### src/rtl/dpram_burst_reader_if.sv
// dpram_burst_reader_if: valid/ready word stream carrying burst data and an end-of-burst marker
interface dpram_burst_reader_if #(
  parameter int DATA_W = 32
);
  logic m_valid;
  logic m_ready;
  logic m_last;
  logic [DATA_W-1:0] m_data;
  modport master(output m_valid, m_data, m_last, input m_ready);
  modport slave(input m_valid, m_data, m_last, output m_ready);
endinterface

### src/rtl/dpram_burst_reader.sv
// dpram_burst_reader: dual-port RAM burst fetcher serialising onto a valid/ready stream; DPRAM_BURST_READER_WORD_COUNT_EN adds word_count
module dpram_burst_reader #(
  parameter int DATA_W = 32,
  parameter int ADDR_W = 5,
  parameter int FIFO_DEPTH = 4
) (
  input  logic clk,
  input  logic reset,
  input  logic start,
  input  logic [ADDR_W-1:0] base_addr,
  input  logic [ADDR_W-1:0] len_m1,
  output logic busy,
  output logic done,
  output logic [ADDR_W-1:0] addr_out_0,
  output logic [ADDR_W-1:0] addr_out_1,
  output logic port_en_0,
  output logic port_en_1,
  input  logic [DATA_W-1:0] data_out_0,
  input  logic [DATA_W-1:0] data_out_1,
`ifdef DPRAM_BURST_READER_WORD_COUNT_EN
  output logic [15:0] word_count,
`endif
  dpram_burst_reader_if.master m
);
  localparam int PW = $clog2(FIFO_DEPTH);
  typedef enum logic [1:0] {IDLE, FETCH, DRAIN} state_t;
  state_t state, state_nxt;
  logic [ADDR_W-1:0] rd_ptr, addr_q0, addr_q1;
  logic [ADDR_W:0] issue_left, out_left;
  logic iss0_q, iss1_q, pop;
  logic [1:0] n_iss, n_push;
  logic [PW:0] cnt;
  logic [PW-1:0] wp, hp;
  logic [PW+1:0] occ;
  logic [DATA_W-1:0] mem [FIFO_DEPTH];

  assign n_push = {1'b0, iss0_q} + {1'b0, iss1_q};
  assign occ = {1'b0, cnt} + (PW+2)'(n_push);
  assign pop = m.m_valid & m.m_ready;
  assign m.m_valid = cnt != '0;
  assign m.m_data = m.m_valid ? mem[hp] : '0;
  assign m.m_last = m.m_valid && out_left == (ADDR_W+1)'(1);

  // Issue reads only while FIFO plus in-flight words leave room for two more; status and next state
  always_comb begin
    state_nxt = state;
    port_en_0 = state == FETCH && occ <= (PW+2)'(FIFO_DEPTH - 2);
    port_en_1 = port_en_0 && issue_left > (ADDR_W+1)'(1);
    n_iss = {1'b0, port_en_0} + {1'b0, port_en_1};
    addr_out_0 = port_en_0 ? rd_ptr : addr_q0;
    addr_out_1 = port_en_1 ? rd_ptr + ADDR_W'(1) : addr_q1;
    done = state == DRAIN && out_left == '0;
    busy = state != IDLE && !done;
    if (state == IDLE && start) state_nxt = FETCH;
    if (state == FETCH && issue_left == (ADDR_W+1)'(n_iss)) state_nxt = DRAIN;
    if (done) state_nxt = IDLE;
  end

  // State register
  always_ff @(posedge clk) state <= reset ? IDLE : state_nxt;

  // Burst counters, held addresses, issue flags and FIFO pointers
  always_ff @(posedge clk) begin
    if (reset) begin
      rd_ptr <= '0;
      issue_left <= '0;
      out_left <= '0;
      addr_q0 <= '0;
      addr_q1 <= '0;
      iss0_q <= 1'b0;
      iss1_q <= 1'b0;
      cnt <= '0;
      wp <= '0;
      hp <= '0;
    end else begin
      iss0_q <= port_en_0;
      iss1_q <= port_en_1;
      addr_q0 <= addr_out_0;
      addr_q1 <= addr_out_1;
      wp <= wp + PW'(n_push);
      hp <= hp + PW'(pop);
      cnt <= cnt + (PW+1)'(n_push) - (PW+1)'(pop);
      if (state == IDLE && start) begin
        rd_ptr <= base_addr;
        issue_left <= {1'b0, len_m1} + (ADDR_W+1)'(1);
        out_left <= {1'b0, len_m1} + (ADDR_W+1)'(1);
      end else begin
        rd_ptr <= rd_ptr + ADDR_W'(n_iss);
        issue_left <= issue_left - (ADDR_W+1)'(n_iss);
        out_left <= out_left - (ADDR_W+1)'(pop);
      end
    end
  end

  // Capture registered RAM data one cycle after issue; port 1 only issues alongside port 0
  always_ff @(posedge clk) begin
    if (iss0_q) mem[wp] <= data_out_0;
    if (iss1_q) mem[wp + PW'(1)] <= data_out_1;
  end

`ifdef DPRAM_BURST_READER_WORD_COUNT_EN
  // Count accepted stream words since reset
  always_ff @(posedge clk) word_count <= reset ? 16'd0 : word_count + 16'(pop);
`endif
endmodule

### src/flat_wrapper.sv
// flat-port wrapper written by rule: the top's interface ports become plain ports
module dpram_burst_reader_flat 
#(
  parameter int DATA_W = 32,
  parameter int ADDR_W = 5,
  parameter int FIFO_DEPTH = 4
)
  (clk, reset, start, base_addr, len_m1, busy, done, addr_out_0, addr_out_1, port_en_0, port_en_1, data_out_0, data_out_1, m_m_valid, m_m_data, m_m_last, m_m_ready);
  dpram_burst_reader_if #(.DATA_W(DATA_W)) m_i ();
  input  logic clk;
  input  logic reset;
  input  logic start;
  input  logic [ADDR_W-1:0] base_addr;
  input  logic [ADDR_W-1:0] len_m1;
  output logic busy;
  output logic done;
  output logic [ADDR_W-1:0] addr_out_0;
  output logic [ADDR_W-1:0] addr_out_1;
  output logic port_en_0;
  output logic port_en_1;
  input  logic [DATA_W-1:0] data_out_0;
  input  logic [DATA_W-1:0] data_out_1;
  output wire logic [$bits(m_i.m_valid)-1:0] m_m_valid;
  output wire logic [$bits(m_i.m_data)-1:0] m_m_data;
  output wire logic [$bits(m_i.m_last)-1:0] m_m_last;
  input wire logic [$bits(m_i.m_ready)-1:0] m_m_ready;
  assign m_m_valid = m_i.m_valid;
  assign m_m_data = m_i.m_data;
  assign m_m_last = m_i.m_last;
  assign m_i.m_ready = m_m_ready;
  dpram_burst_reader #(.DATA_W(DATA_W), .ADDR_W(ADDR_W), .FIFO_DEPTH(FIFO_DEPTH)) u_core (.clk(clk), .reset(reset), .start(start), .base_addr(base_addr), .len_m1(len_m1), .busy(busy), .done(done), .addr_out_0(addr_out_0), .addr_out_1(addr_out_1), .port_en_0(port_en_0), .port_en_1(port_en_1), .data_out_0(data_out_0), .data_out_1(data_out_1), .m(m_i));
endmodule
### config.mk
export PLATFORM = asap7
export DESIGN_NAME = dpram_burst_reader_flat
export DESIGN_NICKNAME = d
export VERILOG_FILES = /design/src/rtl/dpram_burst_reader_if.sv /design/src/rtl/dpram_burst_reader.sv /design/src/flat_wrapper.sv
export SDC_FILE = /design/constraint.sdc
export NUM_CORES = 1
export LEC_CHECK = 0
export BUFFER_PORTS_ARGS = -buffer_cell BUFx4_ASAP7_75t_R
export CAP_MARGIN = 30
export CORE_MARGIN = 1.5
export CORE_UTILIZATION = 45
export CORNER = TC
export CTS_CLUSTER_SIZE = 20
export DETAILED_ROUTE_END_ITERATION = 8
export GPL_TIMING_DRIVEN = 0
export PLACE_DENSITY = 0.74
export SLEW_MARGIN = 20
export SYNTH_ARGS = -nofsm -noshare
export SYNTH_HDL_FRONTEND = slang
export SYNTH_SLANG_ARGS = --single-unit
### constraint.sdc
# times in ps, capacitances in fF
create_clock -name clk -period 680 [get_ports clk]
set_input_delay 34 -clock clk [delete_from_list [all_inputs] [get_ports clk]]
set_output_delay 34 -clock clk [all_outputs]
set_load 5 [all_outputs]
==> out/metrics.yaml, run 1 <==
grt_pass1_vias: 10700
mostFrequentLayoutCell: "BUFx2"
die_area_um2: 427
start_kind: "flop"
drv_cap: 0
initial_core_util: 0.453
outcome: "finished, final reports clean"
clock_latency_ps: 88
ys_types: 34
hold_end: "u_core.issue_left[5]"
cts_setup_buffers: 0
worstMarginPinSlew_ps: 92.4
ys_seq_elements: 166
routed_wirelength_um: 3700
ys_seq_area_frac: 0.344
tns_ps: 0
ys_warn_count: 1
r2r_start: "u_core.cnt[0]"
clk_path_buf_depth: 2
setup_ws_ps: 228
rsz0062_at_grt: "no"
ir_worst_vdd_mv: 2.84
drive_gt1_frac: 0.522
reg2regPathDepth: 9
post-route-period-util: 0.665
hold_start: "len_m1[3]"
via_count: 11800
cp-end-kind: "output port"
rows: 65
drt-initial-drc-count: 389
critical_path.most_common_cell: "AOI21x1"
gp_congestion: 0.566
layout.cells.most_common_list: "BUFx2 (215), OA21x2 (177), DFFHQNx1 (166)"
ant_nets: 0
die_w_um: 20.7
use_m3: 0.205
critPathSlowestCell: "DFFHQNx1"
grt_max_degree: 17
synth_top_cell_by_area: "DFFHQNx1"
grt.m2_usage: 0.237
yosysTopAreaCellShare: 0.344
io_buffers: 125
cp_data_arrival_time_ps: 418
final-hold-violation-count: 0
async_reset_ff_frac: 0
grt_usage: 0.102
drt-vias-per-instance: 7.65
hold_path.class: "input pin to flop"
synth-main-ff-cell: "DFFHQNx1"
power_density_nw_per_um2: 10400
cts_tree: "done"
wire_per_inst_um: 2.39
drc: 0
grt_most_used_layer: "M2"
worstSetupPathType: "flop to output port"
core_region_area_um2: 310
critPathRequiredTime_ps: 646
hold_depth: 4
clock_sinks: 166
drv_slew: 0
slowest_delay_ps: 69
synth.area.top_cells: "DFFHQNx1 (34%), OA21x2 (13%), OA211x2 (8.4%), AO221x1 (6.5%), NAND2x1 (6.5%)"
path_clk_slew_ps: 18
period_needed_ps: 452
relSlewSlack: 0.711
max_freq_mhz: 2210
pin_count: 126
syn_inst: 1140
critPathMaxFanout: 10
fin_nets: 1482
synth_area_um2: 141
cts_made_buffers: 17
syn_to_final_growth_pct: 22.0
dpl.hpwl_um: 2550
die_y_um: 20.7
syn_nets: 1220
dr.pass1.iters: 4
grt.overflow.total: 0
grt_pass1_wl_um: 5600
cp_cell_sequence: "BUFx6f > AOI211x1 > OR4x1 > OR3x2 > BUFx2 > AOI21x1 > AOI21x1 > BUFx4"
worst-path-buf-inv: 3
root_buffer: "BUFx4"
grtUsagem4: 0.0268
power.leakage_nw: 154
cpLargestDelayFamily: "buffers and inverters"
syn_area_per_cell_um2: 0.123
worst_clock_skew_ps: 5.49
r2r-end: "u_core.cnt[2]"
setup_viol: 0
cts_max_level: 4
pre_cts_slack_ps: 316
antennaDiodeCount: 0
worst-r2r-setup-slack_ps: 322
-- cells in the mapped netlist, types with 2 or more instances --
library cell and count:
OA211x2 101, OAI21x1 2, INVx1 115, AO32x1 2, OR3x1 44, BUFx6f 3
NOR2x1 103, BUFx2 96, AO21x1 6, AOI211x1 7, AND2x2 55, XOR2x2 8
OR4x1 4, OR5x1 2, FAx1 2, AND3x1 25, AOI21x1 17, AO221x1 63
DFFHQNx1 166, XNOR2x2 11, AND4x1 7, OA21x2 177, NAND2x1 104, OR2x2 5
NOR3x1 2, NAND3x1 5
-- stage by stage --
stage	area (µm²)	hold slack (ps)	util	power (mW)	std cells
2_1_floorplan	141	42.2	-	1.31	1140
3_3_place_gp	157	61.1	0.507	1.48	1395
3_5_place_dp	157	61.1	0.507	1.49	1395
4_1_cts	171	1.31	0.553	1.78	1544
5_1_grt	171	2.22	0.553	1.83	1545
6_report	171	4.40	0.553	1.78	1545
-- registers in the layout, indices dropped and copies added, names as in the netlist --
signal / flops
u_core.state: 2
u_core.mem: 128
u_core.cnt: 3
u_core.out_left: 6
u_core.iss0_q: 1
u_core.iss1_q: 1
u_core.wp: 2
u_core.hp: 2
u_core.rd_ptr: 5
u_core.addr_q1: 5
u_core.addr_q0: 5
u_core.issue_left: 6
-- cells by family (layout without fill, tap and decap cells) --
family	count (synthesis)	after routing	synth area share
and+or+nand+nor	358	358	0.229
DFF	166	166	0.344
adders and majority gates	2	2	0.00291
AOI/OAI and AO/OA	379	379	0.312
buffers and inverters	216	491	0.0900
xor gates and xnor gates	19	19	0.0217
-- tightest hold or removal path, delay by kind of cell --
family | cells | cell delay, ps
simple gates | 1 | 24
buf+inv | 1 | 22
compound gates | 2 | 26
-- per-layer routing --
| metal | wire length, µm | share of wire |
|---|---|---|
| M6 | 0 | 0 |
| M3 | 1750 | 0.47 |
| M2 | 1380 | 0.37 |
| M7 | 0 | 0 |
| M5 | 120 | 0.032 |
| M4 | 439 | 0.12 |
-- report_power, final --
group	switching, mW	internal, mW	total, mW
clock	0.124	0.154	0.278
sequential	0.0856	0.495	0.580
combinational	0.414	0.510	0.924
-- worst max-delay path by stage --
stage | slack (ps) | endpoint | depth (start not counted) | startpoint
floorplan | 346 | u_core.cnt[2] | 9 | u_core.cnt[1]
global placement | 322 | u_core.cnt[2] | 9 | u_core.cnt[1]
detailed placement | 316 | u_core.cnt[2] | 9 | u_core.cnt[1]
CTS | 225 | addr_out_1[3] | 8 | u_core.iss1_q
global route | 209 | addr_out_1[3] | 8 | u_core.iss1_q
finish | 228 | addr_out_1[3] | 8 | u_core.iss1_q
-- layout make-up --
| cell class | count | area (µm²) |
|---|---|---|
| fillers | 1651 | 139 |
| multi-input cells | 758 | 79.5 |
| flip-flops and latches | 166 | 48.4 |
| repair buffers | 243 | 21.4 |
| plain buffers | 100 | 7.55 |
| inverters | 116 | 5.09 |
| clock buffers | 22 | 4.72 |
| well taps | 130 | 3.79 |
| clock inverters | 10 | 0.977 |
-- repair_timing --
item	in CTS	in global routing
hold buffers	117	1
hold endpoints to repair	139	1
gates resized for setup	0	0
Note: power is estimated with default switching activity, not from simulation.
==> run 2, diff against run 1 <==
Clock period 680 ps to 470 ps, I/O delays scaled along.
==> run 2 against run 1 <==
Design area rose by 1.7%. Global-route usage rose by 0.060 points. Register-to-register slack got worse by 210 ps. Die area did not move. Wire length rose by 1.2%. Final cell count rose by 2.6%. Largest power group unchanged.
==> out/metrics.yaml, run 2 (synthesis gave the netlist of run 1 again) <==
outcome: "finished, final reports clean"
grt_max_degree: 17  # unchanged
final-hold-violation-count: 0  # unchanged
via_count: 12000  # +1.7%
layoutNonFillerInstCount: 1585  # +2.6%
cts_max_level: 4  # unchanged
critical_path.most_common_cell: "AOI21x1"
nFillCells: 1645  # -0.36%
multi_input_area_um2: 79.5  # unchanged
cts_made_buffers: 17  # unchanged
power.leakage_nw: 157  # +1.9%
slowest_delay_ps: 69  # about the same
drc: 0  # unchanged
critPathRequiredTime_ps: 447  # -200 ps
worst_clock_skew_ps: 5.29  # -0.200 ps
cts_setup_buffers: 0  # unchanged
grt_pass1_wl_um: 5640  # +0.62%
io_buffers: 125  # unchanged
relSlewSlack: 0.703  # -0.00806
cts.repair.resized: 0  # unchanged
clk_path_buf_depth: 2  # unchanged
max_freq_mhz: 2260
setup_viol: 0  # unchanged
routed_wirelength_um: 3740  # +1.2%
drv_slew: 0  # unchanged
seq_area_um2: 48.4  # unchanged
max_flop_register: "u_core.mem"
layout.cells.most_common_list: "BUFx2 (255), OA21x2 (177), DFFHQNx1 (166)"
reg2regPathDepth: 9  # unchanged
worstSetupPathType: "flop to output port"
die_area_um2: 427  # unchanged
rows: 65  # unchanged
clock_sinks: 166  # unchanged
placed_cells: 1395  # unchanged
clock_latency_ps: 88  # about the same
root_buffer: "BUFx4"
power_density_nw_per_um2: 14900  # +43%
gp_congestion: 0.566  # unchanged
dr.pass1.iters: 4  # unchanged
pin_count: 126  # unchanged
dpl.hpwl_um: 2550  # unchanged
drt-vias-per-instance: 7.58  # -0.91%
drt-initial-drc-count: 368  # -5.4%
path_clk_slew_ps: 17  # about the same
die_y_um: 20.7  # unchanged
pre_cts_slack_ps: 106  # -210 ps
rsz0062_at_grt: "no"
mostFrequentLayoutCell: "BUFx2"
fin_nets: 1522  # +2.7%
period_needed_ps: 443
top_regs: "u_core.mem: 128 flops, u_core.issue_left: 6 flops, u_core.out_left: 6 flops"
syn_to_final_growth_pct: 24.0
critPathMaxFanout: 10  # unchanged
wire_per_inst_um: 2.36  # -1.3%
largest_reg_flops: 128  # unchanged
core_region_area_um2: 310  # unchanged
cp_cell_sequence: "BUFx6f > AOI211x1 > OR4x1 > OR3x2 > BUFx2 > AOI21x1 > AOI21x1 > BUFx4"
initial_core_util: 0.453  # unchanged
die_w_um: 20.7  # unchanged
start_kind: "flop"
drive_gt1_frac: 0.535  # +0.0132
hold_depth: 4  # unchanged
antennaDiodeCount: 0  # unchanged
cp-end-kind: "output port"
hold_path.class: "input pin to flop"
grt.overflow.total: 0  # unchanged
critPathSlowestCell: "DFFHQNx1"
cts_tree: "done"
grt_usage: 0.103  # +0.000604
ant_nets: 0  # unchanged
grt_pass1_vias: 10800  # +0.83%
tns_ps: 0  # unchanged
ir_worst_vdd_mv: 4.12  # +45%
drv_cap: 0  # unchanged
worstMarginPinSlew_ps: 95.0  # +2.58 ps
setup_ws_ps: 27.0  # -200 ps
total_power_mw: 2.59  # +45%
cp_data_arrival_time_ps: 419  # about the same
post-route-period-util: 0.943
## run 2: changes by cell type in the layout (fill, tap and decap cells not counted), sizes merged
cell,change
BUF,+40
## run 2: through the flow
| stage | util | hold slack (ps) | cell area [µm²] |
|---|---|---|---|
| after floorplan | - | 31.7 | 141 |
| after global placement | 0.507 | 58.3 | 157 |
| after detailed placement | 0.507 | 58.5 | 157 |
| after CTS | 0.557 | 0.104 | 173 |
| after global routing | 0.562 | 0.116 | 174 |
| final | 0.562 | 3.34 | 174 |
## run 2: layout make-up
cell class,instances,area share
plain buffers,100,0.0433
clock buffers,22,0.0271
well taps,130,0.0218
multi-input cells,758,0.456
repair buffers,283,0.139
flip-flops and latches,166,0.278
clock inverters,10,0.00560
inverters,116,0.0292
## run 2: final timing paths
check / slack [ps] / start / end
setup / recovery: 27 / u_core.iss1_q / addr_out_1[3]
hold / removal: 3 / data_out_0[17] / u_core.mem[2][17]
setup reg to reg: 110 / u_core.cnt[1] / u_core.cnt[2]
hold reg to reg: 61 / u_core.addr_q1[4] / u_core.addr_q1[4]
## run 2: what timing repair did
action | CTS | global route
hold buffers | 135 | 23
endpoints found under the setup margin | 0 | 0
endpoints found under the hold margin | 146 | 28
## run 2: worst max-delay path, delay by kind of cell (launching register included)
family	cells	cell delay (ps)
buf+inv	3	104
simple gates	2	103
flops	1	69
compound gates	3	51
## run 2: per-layer routing
| metal | GRT usage | vias up | routed length (µm) |
|---|---|---|---|
| M7 | 0 | - | 0 |
| M6 | 0 | 0 | 0 |
| M5 | 0.0261 | 2 | 110 |
| M4 | 0.0270 | 100 | 427 |
| M3 | 0.207 | 849 | 1800 |
| M2 | 0.238 | 6513 | 1400 |
| M1 | - | 4544 | - |
## run 2: report_power, final
part	total, mW	internal [mW]	switching, mW
Sequential	0.840	0.716	0.124
Combinational	1.35	0.747	0.604
Clock	0.402	0.223	0.179
==> run 3, diff against run 2 <==
Settings changed: ABC_AREA set to 1.
==> run 3 against run 2 <==
Flip-flop and latch count unchanged. Synthesized area decreased by 6.5%. Global-route usage decreased by 0.063 points. Clock skew increased by 0.22 ps. Register-to-register slack about the same. Synthesized cell count decreased by 9.0%.
==> out/metrics.yaml, run 3 <==
critPathMaxFanout: 10  # unchanged
io_buffers: 124  # -0.80%
drt-vias-per-instance: 7.53  # -0.63%
intPower_mw: 1.55  # -8.2%
cts_max_level: 4  # unchanged
antennaDiodeCount: 0  # unchanged
synth_top_cell_by_area: "DFFHQNx1"
ys_types: 31  # -8.8%
die_y_um: 20.1  # -2.8%
largest_reg_flops: 128  # unchanged
ir_worst_vdd_mv: 4.38  # +6.3%
clock_sinks: 166  # unchanged
nFillCells: 1464  # -11%
async_reset_ff_frac: 0  # unchanged
power_density_nw_per_um2: 14800  # -0.61%
total_power_mw: 2.45  # -5.5%
worstMarginPinSlew_ps: 89.8  # -5.28 ps
tns_ps: 0  # unchanged
top_regs: "u_core.mem: 128 flops, u_core.issue_left: 6 flops, u_core.out_left: 6 flops"
dr.pass1.iters: 4  # unchanged
setup_viol: 0  # unchanged
cp_data_arrival_time_ps: 406  # -13 ps
syn_area_per_cell_um2: 0.127  # +2.8%
slowest_delay_ps: 79  # +10 ps
power.leakage_nw: 154  # -2.0%
grt_pass1_wl_um: 5360  # -5.0%
ys_warn_count: 1  # unchanged
clock_latency_ps: 87  # about the same
synth-main-ff-cell: "DFFHQNx1"
drv_slew: 0  # unchanged
cts_setup_buffers: 0  # unchanged
layout.cells.most_common_list: "AO21x1 (245), BUFx2 (235), DFFHQNx1 (166)"
fin_nets: 1420  # -6.7%
cts.repair.resized: 0  # unchanged
cp_cell_sequence: "INVx2 > NAND2x1 > AOI21x1 > OAI21x1 > NOR2x2 > BUFx6f > AO21x2 > BUFx4"
multi_input_area_um2: 73.0  # -8.1%
worst_clock_skew_ps: 5.51  # +0.222 ps
path_clk_slew_ps: 17  # about the same
pwr-share-comb: 0.466  # -0.055
die_w_um: 20.1  # -2.8%
max_flop_register: "u_core.mem"
syn_to_final_growth_pct: 26.1
drive_gt1_frac: 0.339  # -0.195
die_area_um2: 403  # -5.6%
initial_core_util: 0.460  # +0.00638
pin_count: 126  # unchanged
synth_area_um2: 131  # -6.5%
worstSetupPathType: "flop to output port"
critPathRequiredTime_ps: 447  # about the same
cp-end-kind: "output port"
sequentialPowerShare: 0.359  # +0.035
drt-initial-drc-count: 229  # -38%
grt_usage: 0.102  # -0.000633
outcome: "finished, final reports clean"
syn_inst: 1037  # -9.0%
root_buffer: "BUFx4"
drc: 0  # unchanged
start_kind: "flop"
ys_seq_area_frac: 0.369  # +0.0241
mostFrequentLayoutCell: "AO21x1"
gp_congestion: 0.565  # -0.26%
synth.area.top_cells: "DFFHQNx1 (37%), AO21x1 (16%), OAI22x1 (12%), NOR2x1 (8.8%), AOI21x1 (5.3%)"
hold_path.class: "input pin to flop"
seq_area_um2: 48.4  # unchanged
power_frac_clock: 0.175  # +0.020
synth_commonest_cells: "AO21x1 (245), DFFHQNx1 (166), NOR2x1 (132), OAI22x1 (108), INVx1 (82)"
dpl.hpwl_um: 2420  # -5.1%
wire_per_inst_um: 2.34  # -0.92%
relSlewSlack: 0.720  # +0.0165
ant_nets: 0  # unchanged
cts_tree: "done"
ys_seq_elements: 166  # unchanged
core_region_area_um2: 286  # -7.8%
period_needed_ps: 430  # -13.1 ps
grt.overflow.total: 0  # unchanged
drv_cap: 0  # unchanged
grt_max_degree: 17  # unchanged
rsz0062_at_grt: "no"
grt_pass1_vias: 10400  # -4.1%
p_sw_mw: 0.902  # -0.56%
clk_path_buf_depth: 2  # unchanged
cts_made_buffers: 17  # unchanged
swShare: 0.368  # +0.0184
hold_ws_ps: 0.870  # -2.47 ps
post-route-period-util: 0.915  # -0.0280
max_freq_mhz: 2330  # +3.1%
final-hold-violation-count: 0  # unchanged
yosysTopAreaCellShare: 0.369  # +0.0241
rows: 62  # -4.6%
via_count: 11100  # -7.4%
syn_nets: 1117  # -8.4%
critPathSlowestCell: "DFFHQNx1"
holdBufCountCts: 157  # +16%
yosysMostFrequentCell: "AO21x1"
routed_wirelength_um: 3450  # -7.7%
-- run 3: metrics by stage --
step	setup WS, ps	cells	instance area, µm²	utilization
after CTS	39.7	1474	165	0.579
after detailed placement	132	1285	148	0.517
after global routing	23.0	1477	166	0.580
after global placement	133	1285	148	0.517
final	40.2	1477	166	0.580
after floorplan	154	1037	131	-
-- run 3: critical path: cells and delay by family, from the launching register on --
family                 cells  cell delay, ps
and+or+nand+nor            2              58
AOI/OAI and AO/OA          3              89
DFF                        1              79
buffers and inverters      3              89
-- run 3: per-layer routing --
| metal | wire [µm] | global-route usage | vias up |
|---|---|---|---|
| M7 | 0 | 0 | - |
| M6 | 0 | 0 | 0 |
| M5 | 144 | 0.0304 | 2 |
| M4 | 368 | 0.0262 | 128 |
| M3 | 1730 | 0.217 | 750 |
| M2 | 1210 | 0.220 | 6020 |
| M1 | - | - | 4219 |
-- run 3: worst paths after layout --
path | from | endpoint | slack (ps) | depth (start not counted)
hold reg to reg | u_core.mem[2][24] | u_core.mem[2][24] | 52 | 1
setup / recovery | u_core.iss0_q | addr_out_1[1] | 40 | 8
hold / removal | reset | u_core.iss0_q | 0.9 | 4
setup reg to reg | u_core.iss1_q | u_core.mem[3][19] | 110 | 8
-- run 3: power groups by stage --
stage	clock network, mW	logic, mW	registers, mW
2_1_floorplan	0	0.826	0.879
3_3_place_gp	0	1.07	0.892
3_5_place_dp	0	1.08	0.894
4_1_cts	0.428	1.14	0.879
5_1_grt	0.441	1.19	0.889
6_report	0.429	1.14	0.880
-- run 3: area by class of cell --
cell class | count | area share
Multi-Input combinational cell | 702 | 0.441
Sequential cell | 166 | 0.292
Timing Repair Buffer | 284 | 0.147
Buffer | 79 | 0.0356
Clock buffer | 24 | 0.0324
Inverter | 90 | 0.0245
Tap cell | 124 | 0.0218
Clock inverter | 8 | 0.00625
-- run 3: cells by family after synthesis --
group	count (synthesis)	share of synthesized area
simple gates	224	0.153
compound gates	463	0.384
fa+ha+maj	2	0.00311
buf+inv	169	0.0757
xor+xnor	13	0.0160
flops	166	0.369
